==> src/rtl/dp_tpp_uram_drain_pkg.sv <==
// Shared definitions for the tap drain: BRAM delay, dp_tpp_mode encodings and drain FSM states.
// Row latency and flow control live in the modules that import this package.
`ifndef COMMON_BRAM_DELAY
`define COMMON_BRAM_DELAY 2
`endif
`ifndef S_AXI_NTT_MADD
`define S_AXI_NTT_MADD 2'd0
`endif
`ifndef S_NTT_MADD_AXI
`define S_NTT_MADD_AXI 2'd1
`endif
`ifndef S_MADD_AXI_NTT
`define S_MADD_AXI_NTT 2'd2
`endif

package dp_tpp_uram_drain_pkg;

  typedef enum logic [1:0] {
    DRAIN_IDLE = 2'd0,
    DRAIN_RUN  = 2'd1,
    DRAIN_WAIT = 2'd2
  } drain_state_e;

  // In this mode the tap is shared with NTT reads and only usable once NTT is done.
  localparam logic [1:0] MODE_SHARED = `S_MADD_AXI_NTT;

endpackage

==> src/rtl/dp_sync_fifo.sv <==
// Generic synchronous FIFO with occupancy count and synchronous clear; registered state, data readable from head the cycle after push.
// Push when full and pop when empty are ignored; the producer is expected to hold credit.
module dp_sync_fifo #(
  parameter int WIDTH = 8,
  parameter int DEPTH = 4,
  localparam int CNT_W = $clog2(DEPTH + 1),
  localparam int PTR_W = (DEPTH > 1) ? $clog2(DEPTH) : 1
) (
  input  logic             clk,
  input  logic             rst_n,
  input  logic             clr,
  input  logic             push,
  input  logic [WIDTH-1:0] push_dat,
  input  logic             pop,
  output logic [WIDTH-1:0] pop_dat,
  output logic             empty,
  output logic [CNT_W-1:0] count
);

  logic [WIDTH-1:0] mem [DEPTH];
  logic [PTR_W-1:0] wr_ptr, rd_ptr;
  logic             do_push, do_pop;

  assign empty   = (count == '0);
  assign do_push = push && (count != CNT_W'(DEPTH));
  assign do_pop  = pop && !empty;
  assign pop_dat = mem[rd_ptr];

  always_ff @(posedge clk) begin
    if (do_push) mem[wr_ptr] <= push_dat;
  end

  always_ff @(posedge clk or negedge rst_n) begin
    if (!rst_n) begin
      wr_ptr <= '0;
      rd_ptr <= '0;
      count  <= '0;
    end else if (clr) begin
      wr_ptr <= '0;
      rd_ptr <= '0;
      count  <= '0;
    end else begin
      if (do_push) wr_ptr <= (wr_ptr == PTR_W'(DEPTH - 1)) ? '0 : wr_ptr + 1'b1;
      if (do_pop)  rd_ptr <= (rd_ptr == PTR_W'(DEPTH - 1)) ? '0 : rd_ptr + 1'b1;
      case ({do_push, do_pop})
        2'b10:   count <= count + 1'b1;
        2'b01:   count <= count - 1'b1;
        default: count <= count;
      endcase
    end
  end

endmodule

==> src/rtl/dp_tpp_uram_drain.sv <==
// Drains the temp/URAM tap row by row onto valid/ready; first beat RD_LATENCY+1 cycles after the first issue, reads held back by FIFO credit.
// Define DP_TPP_DRAIN_STALL_CNT_EN to build the saturating stall counter on o_stall_cnt.
`ifndef COMMON_BRAM_DELAY
`define COMMON_BRAM_DELAY 2
`endif

module dp_tpp_uram_drain
  import dp_tpp_uram_drain_pkg::*;
#(
  parameter int COE_WIDTH     = 39,
  parameter int ADDR_WIDTH    = 9,
  parameter int NUM_POLY      = 3,
  parameter int NUM_BASE_BANK = 8,
  parameter int RD_LATENCY    = `COMMON_BRAM_DELAY,
  parameter int FIFO_DEPTH    = 4,
  localparam int DW           = COE_WIDTH * NUM_BASE_BANK * NUM_POLY
) (
  input  logic                  clk,
  input  logic                  rst_n,
  input  logic                  i_start,
  input  logic [1:0]            i_mode,
  input  logic                  i_ntt_done,
  output logic [ADDR_WIDTH-1:0] o_uram_rdaddr,
  output logic                  o_rd_issue,
  input  logic [DW-1:0]         i_uram_data,
  output logic                  o_valid,
  input  logic                  i_ready,
  output logic [DW-1:0]         o_data,
  output logic                  o_last,
  output logic                  o_busy,
  output logic                  o_done,
  output logic                  o_abort,
  output logic [15:0]           o_stall_cnt
);

  localparam int CNT_W = $clog2(FIFO_DEPTH + 1);

  drain_state_e          state_q, state_d;
  logic [1:0]            mode_q;
  logic [ADDR_WIDTH-1:0] addr_q;
  logic [RD_LATENCY-1:0] dl_vld, dl_last;
  logic                  done_q, done_d;
  logic                  issue, abort, start_acc, pop, tap_ok, credit_ok, final_addr;
  logic [7:0]            inflight, fifo_free;
  logic                  fifo_empty;
  logic [CNT_W-1:0]      fifo_cnt;
  logic [DW:0]           fifo_dout;

  assign tap_ok     = (mode_q != MODE_SHARED) || i_ntt_done;
  assign final_addr = &addr_q;

  always_comb begin
    inflight = '0;
    for (int i = 0; i < RD_LATENCY; i++) inflight = inflight + {7'd0, dl_vld[i]};
  end

  // Every issued read must already own a FIFO slot when its data lands.
  assign fifo_free = 8'(FIFO_DEPTH) - 8'(fifo_cnt);
  assign credit_ok = fifo_free > inflight;

  assign o_valid = !fifo_empty;
  assign pop     = o_valid && i_ready;
  assign o_data  = o_valid ? fifo_dout[DW-1:0] : '0;
  assign o_last  = o_valid && fifo_dout[DW];

  always_comb begin
    state_d   = state_q;
    issue     = 1'b0;
    abort     = 1'b0;
    start_acc = 1'b0;
    done_d    = 1'b0;
    case (state_q)
      DRAIN_IDLE: begin
        if (i_start) begin
          start_acc = 1'b1;
          state_d   = DRAIN_RUN;
        end
      end
      DRAIN_RUN: begin
        if (i_mode != mode_q) begin
          abort   = 1'b1;
          state_d = DRAIN_IDLE;
        end else if (tap_ok && credit_ok) begin
          issue = 1'b1;
          if (final_addr) state_d = DRAIN_WAIT;
        end
      end
      DRAIN_WAIT: begin
        if (i_mode != mode_q) begin
          abort   = 1'b1;
          state_d = DRAIN_IDLE;
        end else if (pop && fifo_dout[DW]) begin
          done_d  = 1'b1;
          state_d = DRAIN_IDLE;
        end
      end
      default: state_d = DRAIN_IDLE;
    endcase
  end

  always_ff @(posedge clk or negedge rst_n) begin
    if (!rst_n) begin
      state_q <= DRAIN_IDLE;
      mode_q  <= '0;
      addr_q  <= '0;
      done_q  <= 1'b0;
    end else begin
      state_q <= state_d;
      done_q  <= done_d;
      if (start_acc) begin
        mode_q <= i_mode;
        addr_q <= '0;
      end else if (issue && !final_addr) begin
        addr_q <= addr_q + 1'b1;
      end
    end
  end

  always_ff @(posedge clk or negedge rst_n) begin
    if (!rst_n) begin
      dl_vld  <= '0;
      dl_last <= '0;
    end else if (abort) begin
      dl_vld  <= '0;
      dl_last <= '0;
    end else begin
      dl_vld[0]  <= issue;
      dl_last[0] <= issue && final_addr;
      for (int i = 1; i < RD_LATENCY; i++) begin
        dl_vld[i]  <= dl_vld[i-1];
        dl_last[i] <= dl_last[i-1];
      end
    end
  end

  dp_sync_fifo #(
    .WIDTH (DW + 1),
    .DEPTH (FIFO_DEPTH)
  ) u_fifo (
    .clk      (clk),
    .rst_n    (rst_n),
    .clr      (abort),
    .push     (dl_vld[RD_LATENCY-1]),
    .push_dat ({dl_last[RD_LATENCY-1], i_uram_data}),
    .pop      (pop),
    .pop_dat  (fifo_dout),
    .empty    (fifo_empty),
    .count    (fifo_cnt)
  );

`ifdef DP_TPP_DRAIN_STALL_CNT_EN
  logic [15:0] stall_q;

  always_ff @(posedge clk or negedge rst_n) begin
    if (!rst_n) begin
      stall_q <= '0;
    end else if (start_acc) begin
      stall_q <= '0;
    end else if (o_valid && !i_ready && (stall_q != 16'hFFFF)) begin
      stall_q <= stall_q + 16'd1;
    end
  end

  assign o_stall_cnt = stall_q;
`else
  assign o_stall_cnt = '0;
`endif

  assign o_uram_rdaddr = addr_q;
  assign o_rd_issue    = issue;
  assign o_busy        = (state_q != DRAIN_IDLE);
  assign o_done        = done_q;
  assign o_abort       = abort;

endmodule
==> config.mk <==
export PLATFORM = ihp-sg13g2
export DESIGN_NAME = dp_tpp_uram_drain
export DESIGN_NICKNAME = d
export VERILOG_FILES = /design/src/rtl/dp_tpp_uram_drain_pkg.sv /design/src/rtl/dp_sync_fifo.sv /design/src/rtl/dp_tpp_uram_drain.sv
export SDC_FILE = /design/constraint.sdc
export NUM_CORES = 2
export LEC_CHECK = 0
export BUFFER_PORTS_ARGS = -buffer_cell sg13g2_buf_4
export CORE_ASPECT_RATIO = 1.1
export CORE_UTILIZATION = 30
export DETAILED_ROUTE_END_ITERATION = 10
export GPL_ROUTABILITY_DRIVEN = 0
export PLACE_DENSITY = 0.57
export SYNTH_ARGS = -nofsm -noshare
export SYNTH_HDL_FRONTEND = slang
export SYNTH_SLANG_ARGS = --single-unit
==> constraint.sdc <==
create_clock -name clk -period 1.9 [get_ports clk]
set_clock_uncertainty 0.15 [all_clocks]
set_input_delay 0.38 -clock clk [delete_from_list [all_inputs] [get_ports clk]]
set_output_delay 0.38 -clock clk [all_outputs]
set_load 0.05 [all_outputs]
==> flow_summary_export.csv <==
group,metric,value,unit
job,max_cap_violations,0,
sta,fmax,0.419,GHz
sta,min_period,2390,ps
sta,relSlewSlack,86.2,%
drt,wl,817000,um
outcome,violations,"max-fanout violations, negative setup slack",
final_layout,fin_nets,20204,
clock_network,cts_sinks,3773,
yosys,netlist_area,322000,um^2
floorplanning,taps,0,
clock_network,cts_tree,"done",
floorplanning,num_rows,286,
drt,dr.pass1.iters,5,
sta,setup_slack,-489,ps
final_layout,nFillCells,59528,
grt,grt_max_degree,17,
worst_setup_path,critPathLaunchType,"flip-flop",
final_layout,drive_above_1_share,20.7,%
final_layout,final_util,42.3,%
clock_network,cts_root_buf,"buf_16",
drt,initialDrtViolationCount,4333,
yosys,syn_avg_cell_area,28.6,um^2
worst_setup_path,rrSetupSlack,-240,ps
yosys,ys.warnings.count,1,
grt,overflow,0,
grt,grt_pass1_wl,1120000,um
yosys,syn_inst,11251,
drt,drcViolationCount,0,
min_path,hp-start,"dl_last[0]$_DFF_PN0_",
drt,wl_per_cell,42.3,um
placement,dp_cells,16698,
sta,rsz0062_at_grt,"yes",
min_path,hold_end,"dl_last[1]$_DFF_PN0_",
worst_setup_path,worstSetupPathType,"reg -> out",
worst_setup_path,r2r_end,"u_fifo.mem[2][494]$_DFFE_PP_",
pwr,leakagePower,43200,nW
floorplanning,die_x,1020,um
placement,dp_hpwl,651000,um
floorplanning,initial_core_util,30.1,%
sta,setup_viol,1026,
yosys,yosysSeqAreaShare,57.5,%
sta,hold_viol,0,
pwr,vdd_ir_drop_max,31300,uV
worst_setup_path,critical_path_arrival,1860,ps
clock_network,clockBufferDepth,5,
sta,worst_pin_slew,346,ps
drt,viasPerCell,5.56,
clock_network,htreeDepth,7,
min_path,hp-class,"reg -> reg",
worst_setup_path,r2r_start,"u_fifo.count[1]$_DFFE_PN0P_",
worst_setup_path,worstPathMaxFanout,8,
clock_network,numCtsBuffers,670,
outcome,status,"complete, but fails checks",
grt,antenna_found_initial,151,
floorplanning,core_area,1070000,um^2
worst_setup_path,startpoint,"u_fifo.rd_ptr[1]$_DFFE_PN0P_",
worst_setup_path,rr_worst_depth,11,
placement,port_buffers,1893,
worst_setup_path,cp-end-kind,"primary output",
grt,grt_pass1_vias,120815,
grt,grt_use_total,8.84,%
final_layout,area_delta_synth_final,40.2,%
sta,post-route-period-util,126,%
floorplanning,fp.dieH,1120,um
floorplanning,pin_count,1910,
pwr,p_per_area,727,nW/um^2
worst_setup_path,cp.required,1370,ps
clock_network,insertion_delay,580,ps
yosys,synth.distinct_cells,35,
final_layout,instances_no_fill,19308,
floorplanning,die-area,1150000,um^2
min_path,whs_path_depth,1,
drt,via_count,107384,
yosys,ys_ff_latch,3773,
drt,ant_nets,0,
sta,slew_violations,0,
clock_network,clk_pin_slew_worst_paths,30,ps
sta,drv_fanout,4,
## timing repair
item	in CTS	in global routing
setup buffers	47	125
pin swaps	116	220
hold buffers	1502	230
cloned	0	0
endpoints found under the hold margin	3788	743
endpoints found under the setup margin	1021	2042
resized for setup	516	782
## routing by layer
layer	vias to the layer above	routed length (um)	global-route usage, %
Metal1	56322	-	-
Metal2	49753	379000	18.0
Metal3	1005	428000	17.2
Metal4	304	6100	0.0570
Metal5	-	3590	0.0807
## critical path, stage by stage, from the launching register on
cell      delay, ps
dfrbpq_2        230
buf_16          110
buf_8            70
buf_8            70
buf_16           90
buf_4            90
buf_4           120
mux4_1          260
and2_2          150
buf_8            90
## power breakdown
part	internal, mW	switching (mW)
combinational	54.5	41.0
clock	54.5	26.8
sequential	142	8.72
## cell type report
type | instances | area [um^2] | share of cell area [%]
clock buffers | 712 | 32300 | 7.15
flip-flops and latches | 3773 | 185000 | 41.0
tie cells | 3764 | 27300 | 6.06
inverters | 10 | 54.4 | 0.0121
multi-input cells | 5723 | 114000 | 25.2
diodes | 7 | 38.1 | 0.00845
repair buffers | 5319 | 92900 | 20.6
## cell usage in the layout, fill, tap and decap left out, types with 3 or more instances in the layout
| cell type | n |
|---|---|
| xnor2_1 | 5 |
| antennanp | 7 |
| nand2_1 | 11 |
| tiehi | 3748 |
| a22oi_1 | 3 |
| mux2_1 | 3750 |
| nor2_2 | 4 |
| a21oi_1 | 9 |
| and2_1 | 777 |
| inv_1 | 10 |
| buf_8 | 891 |
| dlygate4sd3_1 | 1731 |
| dfrbpq_1 | 3768 |
| buf_1 | 476 |
| xor2_1 | 4 |
| buf_16 | 1016 |
| buf_4 | 1635 |
| nor2b_1 | 6 |
| or3_1 | 5 |
| o21ai_1 | 10 |
| nand4_1 | 3 |
| nand2b_1 | 3 |
| dfrbpq_2 | 5 |
| or4_1 | 3 |
| and2_2 | 161 |
| nand3_1 | 7 |
| mux4_1 | 937 |
| nor2_1 | 16 |
| tielo | 16 |
| buf_2 | 282 |
## how the worst max path moves through the flow
stage,endpoint,slack [ps],cells past startpoint
6_report,o_data[11],-490,9
5_1_grt,o_data[291],-930,9
4_1_cts,o_data[813],-840,8
3_5_place_dp,o_data[884],-380,8
3_3_place_gp,o_data[916],-300,7
2_1_floorplan,o_data[917],260,6
## flip-flops by register name (all words and copies together), names as in the netlist
| name | flops |
|---|---|
| u_fifo.mem | 3748 |
| u_fifo.wr_ptr | 2 |
| o_uram_rdaddr | 9 |
| mode_q | 2 |
| u_fifo.rd_ptr | 2 |
| dl_last | 2 |
| dl_vld | 2 |
| u_fifo.count | 3 |
| state_q | 2 |
| o_done | 1 |
## logic make-up after synthesis
| group | share of synthesized area, % |
|---|---|
| other | 0.00451 |
| DFF | 57.5 |
| buffers and inverters | 7.32 |
| xor gates and xnor gates | 0.0406 |
| AOI/OAI and AO/OA | 0.0722 |
| and+or+nand+nor | 2.84 |
| muxes | 32.3 |
## synthesized netlist by cell type
cell type | count | area (um^2)
tielo | 1 | 7.26
o21ai_1 | 10 | 90.7
buf_2 | 169 | 1530
or3_1 | 5 | 63.5
and3_1 | 1 | 12.7
nand2b_2 | 1 | 14.5
nor2_1 | 16 | 116
inv_1 | 10 | 54.4
nand2b_1 | 3 | 27.2
a21oi_1 | 9 | 81.6
nand4_1 | 3 | 32.7
nor3_1 | 1 | 9.07
nor4_2 | 1 | 21.8
tiehi | 1 | 7.26
buf_4 | 144 | 2090
and2_1 | 938 | 8510
nor4_1 | 1 | 10.9
buf_16 | 139 | 6310
mux2_1 | 3750 | 68000
nor2b_1 | 6 | 54.4
a21o_1 | 1 | 12.7
nand2_2 | 1 | 10.9
and4_1 | 1 | 14.5
mux4_1 | 937 | 35700
xor2_1 | 4 | 58.1
dfrbpq_1 | 3773 | 185000
a21oi_2 | 1 | 14.5
buf_1 | 1034 | 7500
buf_8 | 257 | 6060
nand3_1 | 7 | 63.5
xnor2_1 | 5 | 72.6
or4_1 | 3 | 43.5
nand2_1 | 11 | 79.8
a22oi_1 | 3 | 32.5
nor2_2 | 4 | 43.5
## per-stage QoR
stage	worst slack [ps]	setup TNS [ps]	hold WS, ps	instance area [um^2]	total power [mW]
2_1_floorplan	256	0	96.4	349000	203
3_3_place_gp	-298	-31870	102	376000	235
3_5_place_dp	-380	-52740	98.0	377000	235
4_1_cts	-844	-719620	0.00810	439000	323
5_1_grt	-933	-849290	-0.931	451000	338
6_report	-489	-351420	106	451000	328
No activity file was read; power rests on OpenSTA's default activity.
